$ cat src/rtl/sbus_pkg.sv
// Shared register map, FSM state and bus-phase types for the SBUS multiplier master.
// SBUS_ONES_READ_EN adds the ones-count (L) read state.
package sbus_pkg;

    localparam logic [15:0] AddrA1   = 16'h037F;
    localparam logic [15:0] AddrA2   = 16'h0388;
    localparam logic [15:0] AddrCtrl = 16'h03A0;
    localparam logic [15:0] AddrStat = 16'h03A0;
    localparam logic [15:0] AddrW    = 16'h0390;
    localparam logic [15:0] AddrL    = 16'h0398;

    localparam logic [1:0] StatBusy = 2'b11;

    typedef enum logic [1:0] {
        PhSetup,
        PhStrobe,
        PhHold
    } phase_e;

    typedef enum logic [3:0] {
        StIdle,
        StWrA1,
        StWrA2,
        StWrGo,
        StGap,
        StPoll,
        StRdW,
`ifdef SBUS_ONES_READ_EN
        StRdL,
`endif
        StDone
    } state_e;

endpackage

$ cat src/rtl/sbus_access.sv
// Single SBUS access sequencer: SETUP, STROBE, HOLD while start is held.
// Bus outputs are decoded from flops so reset removes a live strobe at once.
module sbus_access
    import sbus_pkg::*;
(
    input  logic        clk,
    input  logic        n_reset,
    input  logic        start,
    input  logic        rd_nwr,
    input  logic [15:0] addr,
    input  logic [31:0] wdata,
    output logic        done,
    output logic [31:0] rdata,
    output logic [15:0] saddress,
    output logic        srd,
    output logic        swr,
    output logic [31:0] sdata_out,
    input  logic [31:0] sdata_in
);

    phase_e phase_q, phase_d;

    always_ff @(posedge clk or negedge n_reset) begin
        if (!n_reset) begin
            phase_q <= PhSetup;
        end else begin
            phase_q <= phase_d;
        end
    end

    always_comb begin
        phase_d = PhSetup;
        if (start) begin
            unique case (phase_q)
                PhSetup:  phase_d = PhStrobe;
                PhStrobe: phase_d = PhHold;
                default:  phase_d = PhSetup;
            endcase
        end
    end

    // done marks the HOLD cycle; the master captures rdata on that cycle.
    always_comb begin
        saddress  = start ? addr : '0;
        sdata_out = (start && !rd_nwr) ? wdata : '0;
        srd       = start && rd_nwr && (phase_q == PhStrobe);
        swr       = start && !rd_nwr && (phase_q == PhStrobe);
        done      = start && (phase_q == PhHold);
        rdata     = sdata_in;
    end

endmodule

$ cat src/rtl/sbus_mult_master.sv
// SBUS master: writes A1/A2, kicks CTRL, polls STAT, then reads W (and L).
// Macro SBUS_ONES_READ_EN enables the L read; without it rsp_l is constant 0.
module sbus_mult_master
    import sbus_pkg::*;
#(
    parameter int unsigned POLL_LIMIT = 1024,
    parameter int unsigned POLL_GAP   = 4
) (
    input  logic        clk,
    input  logic        n_reset,
    input  logic        cmd_valid,
    output logic        cmd_ready,
    input  logic [23:0] cmd_a1,
    input  logic [23:0] cmd_a2,
    output logic        rsp_valid,
    output logic [31:0] rsp_w,
    output logic [23:0] rsp_l,
    output logic        rsp_err,
    output logic [15:0] saddress,
    output logic        srd,
    output logic        swr,
    output logic [31:0] sdata_out,
    input  logic [31:0] sdata_in
);

    localparam int unsigned PollW = $clog2(POLL_LIMIT + 1);
    localparam int unsigned GapW  = (POLL_GAP > 1) ? $clog2(POLL_GAP) : 1;

    state_e            state_q, state_d;
    logic [23:0]       a1_q, a1_d, a2_q, a2_d;
    logic [GapW-1:0]   gap_q, gap_d;
    logic [PollW-1:0]  poll_q, poll_d, poll_inc;
    logic [31:0]       rsp_w_q, rsp_w_d;
    logic              rsp_err_q, rsp_err_d;
    logic              acc_start, acc_rd_nwr, acc_done;
    logic [15:0]       acc_addr;
    logic [31:0]       acc_wdata, acc_rdata;
`ifdef SBUS_ONES_READ_EN
    logic [23:0]       rsp_l_q, rsp_l_d;
`endif

    sbus_access u_access (
        .clk       (clk),
        .n_reset   (n_reset),
        .start     (acc_start),
        .rd_nwr    (acc_rd_nwr),
        .addr      (acc_addr),
        .wdata     (acc_wdata),
        .done      (acc_done),
        .rdata     (acc_rdata),
        .saddress  (saddress),
        .srd       (srd),
        .swr       (swr),
        .sdata_out (sdata_out),
        .sdata_in  (sdata_in)
    );

    always_ff @(posedge clk or negedge n_reset) begin
        if (!n_reset) begin
            state_q <= StIdle;
        end else begin
            state_q <= state_d;
        end
    end

    always_ff @(posedge clk or negedge n_reset) begin
        if (!n_reset) begin
            a1_q      <= '0;
            a2_q      <= '0;
            gap_q     <= '0;
            poll_q    <= '0;
            rsp_w_q   <= '0;
            rsp_err_q <= 1'b0;
        end else begin
            a1_q      <= a1_d;
            a2_q      <= a2_d;
            gap_q     <= gap_d;
            poll_q    <= poll_d;
            rsp_w_q   <= rsp_w_d;
            rsp_err_q <= rsp_err_d;
        end
    end

`ifdef SBUS_ONES_READ_EN
    always_ff @(posedge clk or negedge n_reset) begin
        if (!n_reset) begin
            rsp_l_q <= '0;
        end else begin
            rsp_l_q <= rsp_l_d;
        end
    end
    assign rsp_l = rsp_l_q;
`else
    assign rsp_l = '0;
`endif

    // Saturating increment: the counter parks at POLL_LIMIT instead of wrapping.
    assign poll_inc = (poll_q == PollW'(POLL_LIMIT)) ? poll_q : poll_q + PollW'(1);

    always_comb begin
        state_d   = state_q;
        a1_d      = a1_q;
        a2_d      = a2_q;
        gap_d     = '0;
        poll_d    = poll_q;
        rsp_w_d   = rsp_w_q;
        rsp_err_d = rsp_err_q;
`ifdef SBUS_ONES_READ_EN
        rsp_l_d   = rsp_l_q;
`endif
        unique case (state_q)
            StIdle: begin
                if (cmd_valid) begin
                    a1_d      = cmd_a1;
                    a2_d      = cmd_a2;
                    poll_d    = '0;
                    rsp_w_d   = '0;
                    rsp_err_d = 1'b0;
`ifdef SBUS_ONES_READ_EN
                    rsp_l_d   = '0;
`endif
                    state_d   = StWrA1;
                end
            end
            StWrA1: if (acc_done) state_d = StWrA2;
            StWrA2: if (acc_done) state_d = StWrGo;
            StWrGo: if (acc_done) state_d = StGap;
            StGap: begin
                if (gap_q == GapW'(POLL_GAP - 1)) begin
                    state_d = StPoll;
                end else begin
                    gap_d = gap_q + GapW'(1);
                end
            end
            StPoll: begin
                if (acc_done) begin
                    poll_d = poll_inc;
                    if (acc_rdata[1:0] != StatBusy) begin
                        state_d = StRdW;
                    end else if (poll_inc == PollW'(POLL_LIMIT)) begin
                        rsp_err_d = 1'b1;
                        rsp_w_d   = '0;
`ifdef SBUS_ONES_READ_EN
                        rsp_l_d   = '0;
`endif
                        state_d   = StDone;
                    end else begin
                        state_d = StGap;
                    end
                end
            end
            StRdW: begin
                if (acc_done) begin
                    rsp_w_d = acc_rdata;
`ifdef SBUS_ONES_READ_EN
                    state_d = StRdL;
`else
                    state_d = StDone;
`endif
                end
            end
`ifdef SBUS_ONES_READ_EN
            StRdL: begin
                if (acc_done) begin
                    rsp_l_d = acc_rdata[23:0];
                    state_d = StDone;
                end
            end
`endif
            StDone:  state_d = StIdle;
            default: state_d = StIdle;
        endcase
    end

    always_comb begin
        cmd_ready  = (state_q == StIdle);
        rsp_valid  = (state_q == StDone);
        acc_start  = 1'b0;
        acc_rd_nwr = 1'b0;
        acc_addr   = '0;
        acc_wdata  = '0;
        unique case (state_q)
            StWrA1: begin
                acc_start = 1'b1;
                acc_addr  = AddrA1;
                acc_wdata = {8'h00, a1_q};
            end
            StWrA2: begin
                acc_start = 1'b1;
                acc_addr  = AddrA2;
                acc_wdata = {8'h00, a2_q};
            end
            StWrGo: begin
                acc_start = 1'b1;
                acc_addr  = AddrCtrl;
            end
            StPoll: begin
                acc_start  = 1'b1;
                acc_rd_nwr = 1'b1;
                acc_addr   = AddrStat;
            end
            StRdW: begin
                acc_start  = 1'b1;
                acc_rd_nwr = 1'b1;
                acc_addr   = AddrW;
            end
`ifdef SBUS_ONES_READ_EN
            StRdL: begin
                acc_start  = 1'b1;
                acc_rd_nwr = 1'b1;
                acc_addr   = AddrL;
            end
`endif
            default: ;
        endcase
    end

    assign rsp_w   = rsp_w_q;
    assign rsp_err = rsp_err_q;

endmodule

$ cat config.mk
export PLATFORM = ihp-sg13g2
export DESIGN_NAME = sbus_mult_master
export DESIGN_NICKNAME = d
export VERILOG_FILES = /design/src/rtl/sbus_pkg.sv /design/src/rtl/sbus_access.sv /design/src/rtl/sbus_mult_master.sv
export SDC_FILE = /design/constraint.sdc
export NUM_CORES = 1
export LEC_CHECK = 0
export BUFFER_PORTS_ARGS = -buffer_cell sg13g2_buf_2
export CORE_MARGIN = 17
export CORE_UTILIZATION = 55
export DETAILED_ROUTE_END_ITERATION = 12
export PLACE_DENSITY = 0.89
export SYNTH_ARGS = -nofsm -noshare
export SYNTH_HDL_FRONTEND = slang
export SYNTH_HIERARCHICAL = 1
export SYNTH_SLANG_ARGS = --single-unit
$ cat constraint.sdc
create_clock -name clk -period 3.8 [get_ports clk]
set_input_delay 0 -clock clk [delete_from_list [all_inputs] [get_ports clk]]
set_output_delay 0 -clock clk [all_outputs]
set_load 0.01 [all_outputs]
$ cat ihp-sg13g2_excerpts/config.mk
# From ihp-sg13g2/config.mk (excerpt)
# The design's config.mk overrides what is set with ?=.
export DONT_USE_CELLS += \
sg13g2_lgcp_1 \
sg13g2_sighold \
sg13g2_slgcp_1 \
sg13g2_dfrbp_2
export MIN_ROUTING_LAYER    ?= Metal2
export MAX_ROUTING_LAYER    ?= Metal5
$ cat ihp-sg13g2_excerpts/tech.lef
# From ihp-sg13g2/lef/sg13g2_tech.lef (excerpt)
LAYER Metal2
  TYPE ROUTING ;
  DIRECTION VERTICAL ;
  PITCH 0.48 ;
  WIDTH 0.20 ;
END Metal2
LAYER Metal3
  TYPE ROUTING ;
  DIRECTION HORIZONTAL ;
  PITCH 0.42 ;
  WIDTH 0.20 ;
END Metal3
LAYER Metal4
  TYPE ROUTING ;
  DIRECTION VERTICAL ;
  PITCH 0.48 ;
  WIDTH 0.20 ;
END Metal4
LAYER Metal5
  TYPE ROUTING ;
  DIRECTION HORIZONTAL ;
  PITCH 0.42 ;
  WIDTH 0.20 ;
END Metal5
# From ihp-sg13g2/lef/sg13g2_stdcell.lef (excerpt)
SITE CoreSite
  CLASS CORE ;
  SIZE 0.48 BY 3.78 ;
END CoreSite
$ cat ihp-sg13g2_excerpts/setRC.tcl
# From ihp-sg13g2/setRC.tcl (excerpt)
# Resistance in kohm and capacitance in pF, per um of wire. Final timing uses extracted values instead.
set_layer_rc -layer Metal2 -resistance 2.53519E-03 -capacitance 1.69121E-04
set_layer_rc -layer Metal3 -resistance 1.54329E-03 -capacitance 1.82832E-04
set_layer_rc -layer Metal4 -resistance 6.31424E-04 -capacitance 1.66454E-04
set_layer_rc -layer Metal5 -resistance 6.84051E-04 -capacitance 8.57431E-05
set_wire_rc -signal -resistance 2.07259E-03 -capacitance 1.73072E-04
set_wire_rc -clock -resistance 2.48603E-03 -capacitance 1.44812E-04
$ cat ihp-sg13g2_excerpts/cells.lib
/* Parts of the Liberty data used for synthesis and timing (excerpt, values as in the source).
   Cells: for some kinds of gate, the type with the most instances after synthesis (run 1). It also
   covers part of the worst setup path after synthesis (run 1). Delay tables are given for some arcs
   of that path, cut to the rows and columns near its slews and loads. Of an arc's conditions, only
   those that set its delay on the path are kept. The other tables are samples, cut to their first
   index points. Other cells, attributes and tables are omitted. */
/* ihp-sg13g2/lib/sg13g2_stdcell_typ_1p20V_25C.lib */
library (sg13g2_stdcell_typ_1p20V_25C) {
  delay_model : table_lookup;
  capacitive_load_unit (1,pf);
  leakage_power_unit : "1pW";
  time_unit : "1ns";
  voltage_unit : "1V";
  nom_temperature : 25;
  nom_voltage : 1.2;
  operating_conditions (sg13g2_stdcell_typ_1p20V_25C) {
    process : 1;
    temperature : 25;
    voltage : 1.2;
  }
  lu_table_template (TIMING_DELAY_7x7ds1) {
    variable_1 : input_net_transition;
    variable_2 : total_output_net_capacitance;
  }
  power_lut_template (passive_POWER_7x1ds1) {
    variable_1 : input_transition_time;
  }
  cell (sg13g2_a21o_1) {
    area : 12.7008;
    pin (X) {
      direction : "output";
      function : "((A1*A2)+B1)";
      max_capacitance : 0.3;
      timing () {
        related_pin : "B1";
        timing_sense : positive_unate;
        timing_type : combinational;
        when : "(A1 * !A2)";
        cell_fall (TIMING_DELAY_7x7ds1) {
          index_1 ("0.0186, 0.0966");
          index_2 ("0.001, 0.0234, 0.039");
          values ( \
            "0.0901402, 0.154753, 0.190701", \
            "0.12255, 0.187535, 0.223801" \
          );
        }
      }
    }
    pin (A1) {
      direction : "input";
      capacitance : 0.00271758;
    }
    pin (A2) {
      direction : "input";
      capacitance : 0.00280734;
    }
    pin (B1) {
      direction : "input";
      capacitance : 0.00263163;
    }
  }
  cell (sg13g2_and2_1) {
    area : 9.072;
    cell_leakage_power : 137.61;
    pin (X) {
      direction : "output";
      function : "(A*B)";
      max_capacitance : 0.3;
    }
    pin (A) {
      direction : "input";
      capacitance : 0.00254256;
    }
    pin (B) {
      direction : "input";
      capacitance : 0.00253612;
    }
  }
  cell (sg13g2_buf_1) {
    area : 7.2576;
    cell_leakage_power : 110.317;
    pin (X) {
      direction : "output";
      function : "A";
      max_capacitance : 0.3;
    }
    pin (A) {
      direction : "input";
      capacitance : 0.00226339;
    }
  }
  cell (sg13g2_buf_2) {
    area : 9.072;
    pin (X) {
      direction : "output";
      function : "A";
      max_capacitance : 0.6;
      timing () {
        related_pin : "A";
        timing_sense : positive_unate;
        timing_type : combinational;
        cell_rise (TIMING_DELAY_7x7ds1) {
          index_1 ("0.0186, 0.0966");
          index_2 ("0.001, 0.0468");
          values ( \
            "0.0560683, 0.126202", \
            "0.0935084, 0.164723" \
          );
        }
      }
    }
    pin (A) {
      direction : "input";
      capacitance : 0.00261926;
    }
  }
  cell (sg13g2_dfrbpq_1) {
    area : 48.9888;
    cell_leakage_power : 510.516;
    pin (Q) {
      direction : "output";
      function : "IQ";
      max_capacitance : 0.3;
    }
    pin (CLK) {
      direction : "input";
      capacitance : 0.00276968;
      internal_power () {
        rise_power (passive_POWER_7x1ds1) {
          index_1 ("0.0186, 0.0966");
          values ( \
            "0.0110468, 0.0106605" \
          );
        }
      }
    }
    pin (D) {
      direction : "input";
      capacitance : 0.00141962;
    }
    pin (RESET_B) {
      direction : "input";
      capacitance : 0.00508666;
    }
    ff (IQ,IQN) {
      clear : "RESET_B'";
      clocked_on : "CLK";
      next_state : "D";
    }
  }
  cell (sg13g2_inv_1) {
    area : 5.4432;
    cell_leakage_power : 63.0032;
    pin (Y) {
      direction : "output";
      function : "!(A)";
      max_capacitance : 0.3;
      timing () {
        related_pin : "A";
        timing_sense : negative_unate;
        timing_type : combinational;
        cell_fall (TIMING_DELAY_7x7ds1) {
          index_1 ("0.0966, 0.174");
          index_2 ("0.001, 0.0234");
          values ( \
            "0.0396842, 0.11785", \
            "0.0504068, 0.151895" \
          );
        }
      }
    }
    pin (A) {
      direction : "input";
      capacitance : 0.00286745;
    }
  }
  cell (sg13g2_mux2_1) {
    area : 18.144;
    cell_leakage_power : 246.339;
    pin (X) {
      direction : "output";
      function : "(!S*A0)+(S*A1)";
      max_capacitance : 0.3;
    }
    pin (A0) {
      direction : "input";
      capacitance : 0.00278055;
    }
    pin (A1) {
      direction : "input";
      capacitance : 0.00288461;
    }
    pin (S) {
      direction : "input";
      capacitance : 0.00505031;
    }
  }
  cell (sg13g2_nand2_1) {
    area : 7.2576;
    pin (Y) {
      direction : "output";
      function : "!(A*B)";
      max_capacitance : 0.3;
      timing () {
        related_pin : "A";
        timing_sense : negative_unate;
        timing_type : combinational;
        cell_fall (TIMING_DELAY_7x7ds1) {
          index_1 ("0.0186, 0.0966");
          index_2 ("0.001, 0.0234, 0.039");
          values ( \
            "0.0301493, 0.124142, 0.187883", \
            "0.0529312, 0.165599, 0.230177" \
          );
        }
      }
    }
    pin (A) {
      direction : "input";
      capacitance : 0.00288593;
    }
    pin (B) {
      direction : "input";
      capacitance : 0.00297812;
    }
  }
  cell (sg13g2_nor2_1) {
    area : 7.2576;
    pin (Y) {
      direction : "output";
      function : "!(A+B)";
      max_capacitance : 0.3;
      timing () {
        related_pin : "B";
        timing_sense : negative_unate;
        timing_type : combinational;
        cell_rise (TIMING_DELAY_7x7ds1) {
          index_1 ("0.0186, 0.0966");
          index_2 ("0.001, 0.0234, 0.039");
          values ( \
            "0.0354437, 0.167884, 0.257977", \
            "0.0583183, 0.203188, 0.293381" \
          );
        }
      }
    }
    pin (A) {
      direction : "input";
      capacitance : 0.00304068;
    }
    pin (B) {
      direction : "input";
      capacitance : 0.00291906;
    }
  }
  cell (sg13g2_or2_1) {
    area : 9.072;
    pin (X) {
      direction : "output";
      function : "(A+B)";
      max_capacitance : 0.3;
      timing () {
        related_pin : "A";
        timing_sense : positive_unate;
        timing_type : combinational;
        cell_fall (TIMING_DELAY_7x7ds1) {
          index_1 ("0.0186, 0.0966");
          index_2 ("0.001, 0.0234, 0.039");
          values ( \
            "0.0927283, 0.157376, 0.193404", \
            "0.122088, 0.187558, 0.223618" \
          );
        }
      }
    }
    pin (A) {
      direction : "input";
      capacitance : 0.00246875;
    }
    pin (B) {
      direction : "input";
      capacitance : 0.00229712;
    }
  }
}
## After elaboration in Yosys (flattened, before gate mapping)

Cells that the tools add are included.

- Input port bits: 83
- Output and inout bits: 109
- Register bits: 100
- Logic and storage cells: 85

- Equal/unequal tests: 22
- Add/sub/neg operators: 2
- Muxes and demuxes: 35
- Reductions and logical operators: 18

Operators with widths:

| operator | count |
|---|---|
| 2-to-1 mux 32 bit | 5 |
| one-hot mux 32 bit (3 select lines) | 1 |
| one-hot mux 24 bit (2 select lines) | 1 |
| one-hot mux 10 bit (4 select lines) | 1 |
| 2-to-1 mux 11 bit | 3 |
| 2-to-1 mux 4 bit | 7 |
| one-hot mux 4 bit (7 select lines) | 1 |
| 2-to-1 mux 24 bit | 1 |
| == test 11 bit, second input constant | 2 |
| one-hot mux 11 bit (2 select lines) | 1 |
| inequality test 2 bit, second input constant | 10 |
| == test 4 x 3 -> 1 bit, second input constant | 4 |
| adder 11 x 1 -> 11 bit, second input constant | 1 |
| 2-to-1 mux 10 bit | 1 |
| 2-to-1 mux 2 bit | 5 |
| == test 4 x 2 -> 1 bit, second input constant | 2 |
| AND reduction 7 bit | 1 |
| 2-to-1 mux 1 bit | 6 |
| AND reduction 6 bit | 1 |
| logical AND 1 bit | 5 |
| AND reduction 5 bit | 1 |
| OR reduction 5 bit | 1 |
| == test 2 bit, second input constant | 2 |
| == test 4 x 1 -> 1 bit, second input constant | 1 |
| other kinds (12) | 13 |

## Logic depth before layout (Yosys ltp)

Gate-level depths: netlist (run 1).

- Depth after elaboration: 7
- Gate-level depth with buffers: 13
- Depth with buffers taken out: 10

## Cells and area by module

Netlist (run 1), hierarchy kept.

By module, submodules not included:

| module | cells each | area an instance (µm²) | seq. area each (µm²) | times used |
|---|---|---|---|---|
| sbus_mult_master | 443 | 8,143.8 | 4,751.9 | 1 |
| sbus_access | 96 | 925.3 | 98.0 | 1 |

## Worst setup path after synthesis (run 1)

Ideal clock, no wire load.

- Path type: reg-to-reg
- From: register state_q[1]
- To: register poll_q[8]
- Data required time: 3,681 ps
- Library setup time: 119 ps
- Stages on the path, launching flop included: 14
- Period minus slack after synthesis: 1,630 ps
- Slack: 2,170 ps
- Path buffers: 4
- Arrival time: 1,511 ps
- Cell sequence: dfrbpq_1 > buf_2 > buf_1 > nor2_1 > nor2_1 > buf_8 > nand2_1 > nor2_1 > inv_1 > or2_1 > and2_1 > buf_4 > a21o_1 > a21o_1

- Cells in the longest elaborated chain, start to end: 6
- Elaborated cells on any way between the ends: 14
- Classes of those cells: eq/ne (7); mux (2); reduce/logical (5)

RTL lines:

| item | RTL line | RTL |
|---|---|---|
| start, declared | sbus_mult_master.sv:29 | `state_e state_q, state_d;` |
| start signal, assigned | sbus_mult_master.sv:60 | `state_q <= StIdle;` |
| start signal, assigned | sbus_mult_master.sv:62 | `state_q <= state_d;` |
| == test 4 x 2 -> 1 bit, or another cell as far along | sbus_mult_master.sv:182 | `unique case (state_q)` |
| OR reduction 5 bit (no source line) * | -- |  |
| 2-to-1 mux 1 bit * | sbus_mult_master.sv:182 |  |
| logical AND 1 bit * | sbus_access.sv:48 | `done = start && (phase_q == PhHold);` |
| named net acc_done | sbus_mult_master.sv:35 | `logic acc_start, acc_rd_nwr, acc_done;` |
| inequality test 2 bit (no source line) * | -- |  |
| AND reduction 3 bit (no source line) * | -- |  |
| end signal, assigned | sbus_mult_master.sv:78 | `poll_q <= poll_d;` |
| end, declared | sbus_mult_master.sv:32 | `logic [PollW-1:0] poll_q, poll_d, poll_inc;` |

Mark *: on every way through the listed nets, which the timed path passes. The rest lies on a longest branch.
A chain may end at the register's enable or synchronous reset.

## Final worst setup path (run 1)

- From: register state_q[1]
- To: register rsp_w_q[23], in the netlist rsp_w[23]

- Cells in the longest elaborated chain, start to end: 6
- Elaborated cells on any way between the ends: 17
- Classes of those cells: eq/ne (10); mux (2); reduce/logical (5)

RTL lines:

| item | RTL line | RTL |
|---|---|---|
| == test 4 x 2 -> 1 bit, or another cell as far along | sbus_mult_master.sv:182 |  |
| OR reduction 5 bit (no source line) * | -- |  |
| 2-to-1 mux 1 bit * | sbus_mult_master.sv:182 |  |
| logical AND 1 bit * | sbus_access.sv:48 |  |
| named net acc_done | sbus_mult_master.sv:35 |  |
| inequality test 2 bit (no source line) | -- |  |
| AND reduction 6 bit (no source line) * | -- |  |
| end signal, assigned | sbus_mult_master.sv:79 | `rsp_w_q <= rsp_w_d;` |
| end, declared | sbus_mult_master.sv:33 | `logic [31:0] rsp_w_q, rsp_w_d;` |

Marked as above.

## Use of the excerpt's cells after synthesis (run 1)

Instances and area:

| cell type | count | total area (µm²) |
|---|---|---|
| dfrbpq_1 | 99 | 4,849.9 |
| buf_1 | 66 | 479.0 |
| inv_1 | 61 | 332.0 |
| and2_1 | 52 | 471.7 |
| mux2_1 | 50 | 907.2 |
| nand2_1 | 48 | 348.4 |
| nor2_1 | 18 | 130.6 |
| buf_2 | 8 | 72.6 |
| a21o_1 | 3 | 38.1 |
| or2_1 | 2 | 18.1 |
| other types (22) | 132 | 1,421.4 |
| total | 539 | 9,069.1 |

## Slew, load and delay along the worst setup path after synthesis (run 1)

Ideal clock, no wire load.

- Path type: reg-to-reg
- Clock arrival at the launching flip-flop: 0.0000 ns

Arc by arc:

| cell type | arc | transitions | input slew (ns) | output load (pF) | cell delay (ns) |
|---|---|---|---|---|---|
| dfrbpq_1 | CLK -> Q | rise -> rise | 0.0000 | 0.0027 | 0.1522 |
| buf_2 | A -> X | rise -> rise | 0.0235 | 0.0243 | 0.0942 |
| buf_1 | A -> X | rise -> rise | 0.0604 | 0.0329 | 0.1600 |
| nor2_1 | B -> Y | rise -> fall | 0.1420 | 0.0061 | 0.0704 |
| nor2_1 | A -> Y | fall -> rise | 0.0489 | 0.0139 | 0.1282 |
| buf_8 | A -> X | rise -> rise | 0.1356 | 0.0255 | 0.1159 |
| nand2_1 | A -> Y | rise -> fall | 0.0316 | 0.0028 | 0.0419 |
| nor2_1 | B -> Y | fall -> rise | 0.0314 | 0.0156 | 0.1267 |
| inv_1 | A -> Y | rise -> fall | 0.1458 | 0.0171 | 0.1133 |
| or2_1 | A -> X | fall -> fall | 0.0820 | 0.0076 | 0.1357 |
| and2_1 | B -> X | fall -> fall | 0.0424 | 0.0036 | 0.0789 |
| buf_4 | A -> X | fall -> fall | 0.0234 | 0.0302 | 0.0850 |
| a21o_1 | B1 -> X | fall -> fall | 0.0378 | 0.0028 | 0.1032 |
| a21o_1 | A2 -> X | fall -> fall | 0.0273 | 0.0014 | 0.1053 |

- Arrival time: 1.5107 ns
- Data required time: 3.6811 ns
- Slack: 2.1703 ns

==> run summary, run 1 <==
result of the run = finished, violations left
violated checks = max-fanout violations
first-pass GRT wire length = 35,400 microns
top cells by area, synth = sg13g2_dfrbpq_1, sg13g2_mux2_1, sg13g2_buf_1, sg13g2_and2_1, sg13g2_o21ai_1
I/O pin count = 192
synthesized area divided by synthesized cell count = 16.8 sq um
final setup violation count = 0
power density relative to cell area = 321 nW/um^2
clock-pin slew on the worst setup and hold paths = 0.04 ns
busiest metal layer after global routing = Metal2
final-layout fill cell count = 563
CP Capture Type = register
area of the core = 15,900 sq um
distinct cell type count of the synthesized netlist = 32
vias per std cell = 5.84
Hold Worst Slack = 0.204 ns
Metal3 Use GR = 14.8%
First-pass DRT Iterations = 4
worst supply voltage drop on vdd = 3.66 mV
TritonCTS clock tree = built
CTS root buf = sg13g2_buf_4
Initial Utilization = 56.9%
number of vias after detailed routing = 4,717
Static Leak = 356 nW
flip-flop and latch count after synthesis = 99
classification of the worst setup path = reg2reg
Antenna diodes = 0
antenna violations before repair = 0
commonest non-fill, non-tap cell in the layout = sg13g2_buf_2
total number of placement rows = 33
buffers and inverters on the worst path = 5
crit-path cells = buf_1, buf_1, nor2_1, nor2_1, nand2_1, nor2_1, nand2_1, a22oi_1, buf_1, buf_1, buf_1, o21ai_1
prevailing post-synth register cell = sg13g2_dfrbpq_1
First DRT Iteration DRCs = 326
Buffers on Ports = 153
Clock Tree Buf Depth = 2
Peak Freq = 0.463 GHz
fraction of post-synthesis cell area in the top cell type by area = 53.5%
total number of yosys warnings = 4
routability-driven placement congestion ratio = 0.549
Taps Inserted = 0
maximum fanout along the worst path = 8
biggest cell delay along the critical path = 0.23 ns
die footprint = 26,400 sq um
number of maximum-capacitance constraint violations = 0
total wire length after detailed routing = 23,600 microns
fraction of Metal4 tracks used by global routing = 2.03%
post-detailed-route wirelength per cell = 29.2 microns
fin crit share = 56.9%
latest clock arrival within the worst-skew pair = 0.33 ns
worst-margin pin slew = 0.324 ns
layout cell share with drive strength beyond 1 = 22.0%
leading cell types in the layout, fill and taps excluded = sg13g2_buf_2, sg13g2_dfrbpq_1, sg13g2_dlygate4sd3_1
post-layout util = 76.4%
number of hold-slack violations in the final timing report = 0
Data required, critical path = 4.01 ns
GRT Util Overall = 12.0%
type of the most critical hold path = in2reg
number of max-fanout violations in the final report = 1
worst clock skew = 0.00590 ns
DRC violations left = 0
number of global-route vias before repair = 4,740
largest net degree at the start of global routing = 17
CP max-delay cell = sg13g2_a22oi_1
half-perimeter wire length after placement = 15,500 microns
# nets final = 880
die span in y = 162 microns
critical path's top delay family = buffers and inverters
setup_tns = 0 ns
setup repair after global routing missed its margin = no
Overflow after GRT = 0
multi-input gate area in the final layout = 3140 sq um
minimum period implied by the final worst setup slack = 2.16 ns
Metal2 capacity usage during global routing = 33.8%
Chip Width = 162 microns
type of origin of the critical path = register
worst rel slew slack = 87.1%
area growth from synthesis to final layout = 34.1%
post-detailed-route count of antenna-violating nets = 0
sequential element share of the synthesized area = 53.5%
Gate Count Post-Synth = 539
Slew Viols, Final = 0
Num CTS Buffers = 17
# clock sinks = 99
data arrival time of the critical path = 2.37 ns
Crit path top cell by count = sg13g2_buf_1
count of H-tree levels built during CTS = 4
netlist area before placement = 9070 sq um
cell type with the largest total area after synthesis = sg13g2_dfrbpq_1
register area = 4850 sq um
[power by group]
part / switching [W] / total (W) / internal [W]
clock: 0.000259 / 0.000587 / 0.000328
sequential: 0.000139 / 0.00199 / 0.00185
combinational: 0.000684 / 0.00133 / 0.000645
total: 0.00108 / 0.00391 / 0.00282
[timing repair]
item                                    CTS  global route
hold buffers                             82             0
setup buffers                             0             0
endpoints found under the setup margin    0             0
endpoints found under the hold margin    85             0
resized for setup                         0             0
[metrics by stage]
step,setup WS [ns],area [sq um],total power [W],std cells
floorplan,2.17,9340,0.00279,576
global placement,1.88,10400,0.00315,696
CTS,1.71,12200,0.00384,808
global route,1.47,12200,0.00409,808
finish,1.64,12200,0.00391,808
detailed placement,1.72,10400,0.00320,696
[final timing paths]
kind | slack, ns | startpoint | to | cells past startpoint
worst max-delay path | 1.64 | state_q[1] | rsp_w[23] | 12
worst min register to register | 0.30 | gap_q[0] | gap_q[0] | 1
worst max register to register | 1.64 | state_q[1] | rsp_w[23] | 12
min in group asynchronous | 0.22 | n_reset | rsp_w[29] | 2
max in group asynchronous | 2.45 | n_reset | a2_q[23] | 7
worst min-delay path | 0.20 | sdata_in[31] | rsp_w[31] | 4
[per-layer routing]
metal	wire length, microns	vias up
Metal5	0	-
Metal4	1930	0
Metal3	8480	226
Metal2	13200	2219
Metal1	-	2272
[synth_stat cells (2+ instances only)]
| cell | instances |
|---|---|
| sg13g2_dfrbpq_1 | 99 |
| sg13g2_and2_1 | 52 |
| sg13g2_nor3_1 | 6 |
| sg13g2_mux2_1 | 50 |
| sg13g2_a21o_1 | 3 |
| sg13g2_inv_1 | 61 |
| sg13g2_or2_1 | 2 |
| sg13g2_buf_8 | 4 |
| sg13g2_a22oi_1 | 28 |
| sg13g2_nand3_1 | 5 |
| sg13g2_buf_2 | 8 |
| sg13g2_nor4_1 | 2 |
| sg13g2_nand2_1 | 48 |
| sg13g2_buf_1 | 66 |
| sg13g2_a21oi_1 | 8 |
| sg13g2_nor2_1 | 18 |
| sg13g2_nor3_2 | 4 |
| sg13g2_buf_4 | 6 |
| sg13g2_nand2b_1 | 2 |
| sg13g2_o21ai_1 | 50 |
| sg13g2_xnor2_1 | 4 |
| sg13g2_nor2b_1 | 3 |
[cell type report]
type	count	area share (%)
clock inverter	13	0.582
clock buffer	17	3.22
sequential	99	39.9
inverter	62	2.79
tie	38	2.27
timing repair buffer	286	25.5
multi-input combinational	293	25.8
[state kept, by name, summed over array words and instances (netlist names)]
register          cells
rsp_err               1
a2_q                 24
gap_q                 2
u_access/phase_q      2
poll_q               11
rsp_w                32
state_q               3
a1_q                 24
[kinds of logic (layout without fill, tap and decap cells)]
kind of cell | Yosys count | count (layout) | share of synthesized area, %
buf+inv | 146 | 378 | 11.8
simple gates | 149 | 149 | 14.2
xor+xnor | 5 | 5 | 0.800
mux | 50 | 50 | 10.0
compound gates | 89 | 89 | 9.57
other cells | 1 | 38 | 0.0800
flops | 99 | 99 | 53.5
[worst register-to-register path: cells and delay by family, from the launching register on]
family	cells	stage delay [ns]
buffers and inverters	5	0.97
AOI/OAI and AO/OA	2	0.33
DFF	1	0.22
and+or+nand+nor	5	0.52
(Power assumes the default switching activity.)
==> run 2, diff against run 1 <==
- ABC_AREA: default -> 1
- CORE_UTILIZATION: 55 -> 48
- PLACE_DENSITY: 0.89 -> 0.81
- clock period: 3.8 -> 1.78 ns (I/O delays scaled with it)
==> run summary, run 2 <==
vias per std cell = 5.37 (-8.0%)
CTS root buf = sg13g2_buf_8
total number of placement rows = 37 (+12%)
setup slack of the most critical reg-to-reg path = 0.07 ns (-1.57 ns)
top cells by area, synth = sg13g2_dfrbpq_1, sg13g2_nand2_1, sg13g2_nand2_2, sg13g2_buf_1, sg13g2_o21ai_1
Num CTS Buffers = 17 (unchanged)
routability-driven placement congestion ratio = 0.538 (-2.0%)
fraction of post-synthesis cell area in the top cell type by area = 48.4% (-5.1 points)
die footprint = 31,900 sq um (+21%)
maximum fanout along the worst path = 6 (-2)
hold depth = 5 (+1)
Data required, critical path = 1.95 ns (-2.06 ns)
First DRT Iteration DRCs = 304 (-6.7%)
number of vias after detailed routing = 5,209 (+10%)
data arrival time of the critical path = 1.88 ns (-0.49 ns)
top post-synthesis cells by count = sg13g2_dfrbpq_1, sg13g2_nand2_1, sg13g2_buf_1, sg13g2_inv_1, sg13g2_nand2_2
largest net degree at the start of global routing = 17 (unchanged)
clock-pin slew on the worst setup and hold paths = 0.03 ns (about the same)
count of H-tree levels built during CTS = 4 (unchanged)
Metal2 Wirelength = 13,700 microns (+4.0%)
Overflow after GRT = 0 (unchanged)
worst supply voltage drop on vdd = 18.0 mV (+390%)
worst clock skew = 0.0100 ns (+0.00414 ns)
number of maximum-capacitance constraint violations = 0 (unchanged)
Power Total = 0.0110 W (+180%)
max FFs per register = 32 (unchanged)
TritonCTS clock tree = built
prevailing post-synth register cell = sg13g2_dfrbpq_1
Hold Path Origin = cmd_valid
type of origin of the critical path = register
CP Capture Type = register
Chip Width = 179 microns (+9.9%)
number of global-route vias before repair = 5,315 (+12%)
final setup violation count = 0 (unchanged)
launch instance of the worst register-to-register path = state_q[1]
result of the run = finished, violations left
First-pass DRT Iterations = 4 (unchanged)
first-pass GRT wire length = 36,200 microns (+2.3%)
total wire length after detailed routing = 24,200 microns (+2.7%)
setup repair after global routing missed its margin = yes
netlist area before placement = 10,000 sq um (+11%)
classification of the worst setup path = reg2reg
Clock Tree Buf Depth = 2 (unchanged)
Static Leak = 520 nW (+46%)
cell type with the largest total area after synthesis = sg13g2_dfrbpq_1
antenna violations before repair = 0 (unchanged)
type of the most critical hold path = in2reg
worst-margin pin slew = 0.297 ns (-0.0273 ns)
fin crit share = 96.0% (+39 points)
Taps Inserted = 0 (unchanged)
number of cell instances on the worst register-to-register path = 15 (+3)
layout cell share with drive strength beyond 1 = 31.6% (+9.6 points)
GRT Util Overall = 10.0% (-2.0 points)
Buffers on Ports = 153 (unchanged)
# clock sinks = 99 (unchanged)
Detail Route Metal4 WL = 1400 microns (-27%)
minimum period implied by the final worst setup slack = 1.71 ns (-0.453 ns)
die span in y = 179 microns (+9.9%)
hold path endpoint = state_q[1]
post-detailed-route count of antenna-violating nets = 0 (unchanged)
Gate Count Post-Synth = 669 (+24%)
post-detailed-route wirelength per cell = 25.0 microns (-14%)
DRC violations left = 0 (unchanged)
violated checks = max-fanout violations
Peak Freq = 0.585 GHz (+27%)
synthesized area divided by synthesized cell count = 15.0 sq um (-11%)
number of hold-slack violations in the final timing report = 0 (unchanged)
flip-flop and latch count after synthesis = 99 (unchanged)
total number of yosys warnings = 4 (unchanged)
commonest non-fill, non-tap cell in the layout = sg13g2_buf_2
area growth from synthesis to final layout = 38.4%
Initial Utilization = 49.8% (-7.2 points)
power density relative to cell area = 789 nW/um^2 (+150%)
detailed-routed wire length on Metal3 = 9120 microns (+7.6%)
terminus of the critical flop-to-flop path = rsp_w[26]
leading cell types in the layout, fill and taps excluded = sg13g2_buf_2, sg13g2_nand2_1, sg13g2_dfrbpq_1
distinct cell type count of the synthesized netlist = 27 (-16%)
post-layout util = 68.9% (-7.4 points)
worst rel slew slack = 88.2% (+1.1 points)
number of max-fanout violations in the final report = 1 (unchanged)
# nets final = 1,042 (+18%)
I/O pin count = 192 (unchanged)
final-layout fill cell count = 884 (+57%)
latest clock arrival within the worst-skew pair = 0.30 ns (-0.03 ns)
Slew Viols, Final = 0 (unchanged)
area of the core = 20,100 sq um (+26%)
setup_tns = 0 ns (unchanged)
half-perimeter wire length after placement = 16,900 microns (+8.9%)
Antenna diodes = 0 (unchanged)
sequential element share of the synthesized area = 48.4% (-5.1 points)
[run 2: cell types whose count changed after synthesis, sizes merged, moves of 2 or more]
cell / change
nand2: +117
nor2b: +64
and2: -53
nand3: +34
a22oi: -26
mux2: -26
nor2: +11
o21ai: +11
buf: +6
a21oi: -5
inv: +5
a21o: -2
nor3: -2
or2: -2
[run 2: how the worst max path moves through the flow]
stage	from	end	slack, ns
3_5_place_dp	poll_q[0]	rsp_w[13]	-0.14
6_report	state_q[1]	rsp_w[26]	0.07
5_1_grt	state_q[1]	rsp_w[26]	-0.07
2_1_floorplan	state_q[0]	rsp_w[0]	0.04
4_1_cts	poll_q[0]	rsp_w[12]	0.002
3_3_place_gp	poll_q[0]	rsp_w[13]	0.10
[run 2: kinds of logic (layout without fill, tap and decap cells)]
group / after synthesis / in the layout / share of synthesized area, %
AOI/OAI and AO/OA: 67 / 67 / 6.13
xor gates and xnor gates: 5 / 5 / 0.724
buffers and inverters: 157 / 421 / 11.6
DFF: 99 / 99 / 48.4
muxes: 24 / 24 / 4.34
other: 1 / 38 / 0.0724
and+or+nand+nor: 316 / 316 / 28.8
[run 2: per-stage QoR]
step | std cells | cell area (sq um) | setup slack (ns) | hold slack, ns
floorplan | 706 | 10300 | 0.0388 | 0.0970
global placement | 848 | 11500 | 0.104 | 0.166
detailed placement | 849 | 11500 | -0.140 | 0.169
CTS | 961 | 13700 | 0.00222 | 0.159
global route | 970 | 13900 | -0.0744 | 0.204
finish | 970 | 13900 | 0.0712 | 0.191
[run 2: metal layers]
layer	track usage (%)	up-vias	share of wire [%]
Metal3	13.5	180	38
Metal4	0.692	0	5.8
Metal1	-	2673	-
Metal5	0	-	0
Metal2	27.5	2356	57
[run 2: critical path, cell delays in order, from the launching register on]
cell and delay, ns:
sg13g2_dfrbpq_1 0.22, sg13g2_inv_1 0.09, sg13g2_nor2_1 0.10, sg13g2_nand2_1 0.11, sg13g2_nand3b_1 0.09, sg13g2_inv_1 0.06, sg13g2_nor3_2 0.10, sg13g2_inv_1 0.06
sg13g2_a22oi_1 0.12, sg13g2_inv_1 0.08, sg13g2_a21oi_2 0.15, sg13g2_nand2_2 0.13, sg13g2_buf_1 0.11, sg13g2_buf_8 0.09, sg13g2_nand2_2 0.04, sg13g2_nand2_2 0.05
[run 2: what timing repair did]
action | CTS | global route
pin swaps | 0 | 6
hold endpoints to repair | 83 | 0
endpoints found under the setup margin | 28 | 56
setup buffers | 1 | 9
hold buffers | 81 | 0
gates cloned | 0 | 0
gates resized for setup | 3 | 30
[run 2: final cells by class]
class,count,area (sq um),share of cell area (%)
flip-flops and latches,99,4860,35.0
tie cells,38,276,1.99
inverters,67,367,2.64
repair buffers,324,3520,25.3
multi-input cells,412,4050,29.2
clock buffers,17,749,5.40
clock inverters,13,70.8,0.510
[run 2: power by group]
group | switching (W) | internal, W
clock | 0.000694 | 0.00137
combinational | 0.00230 | 0.00182
sequential | 0.000367 | 0.00441
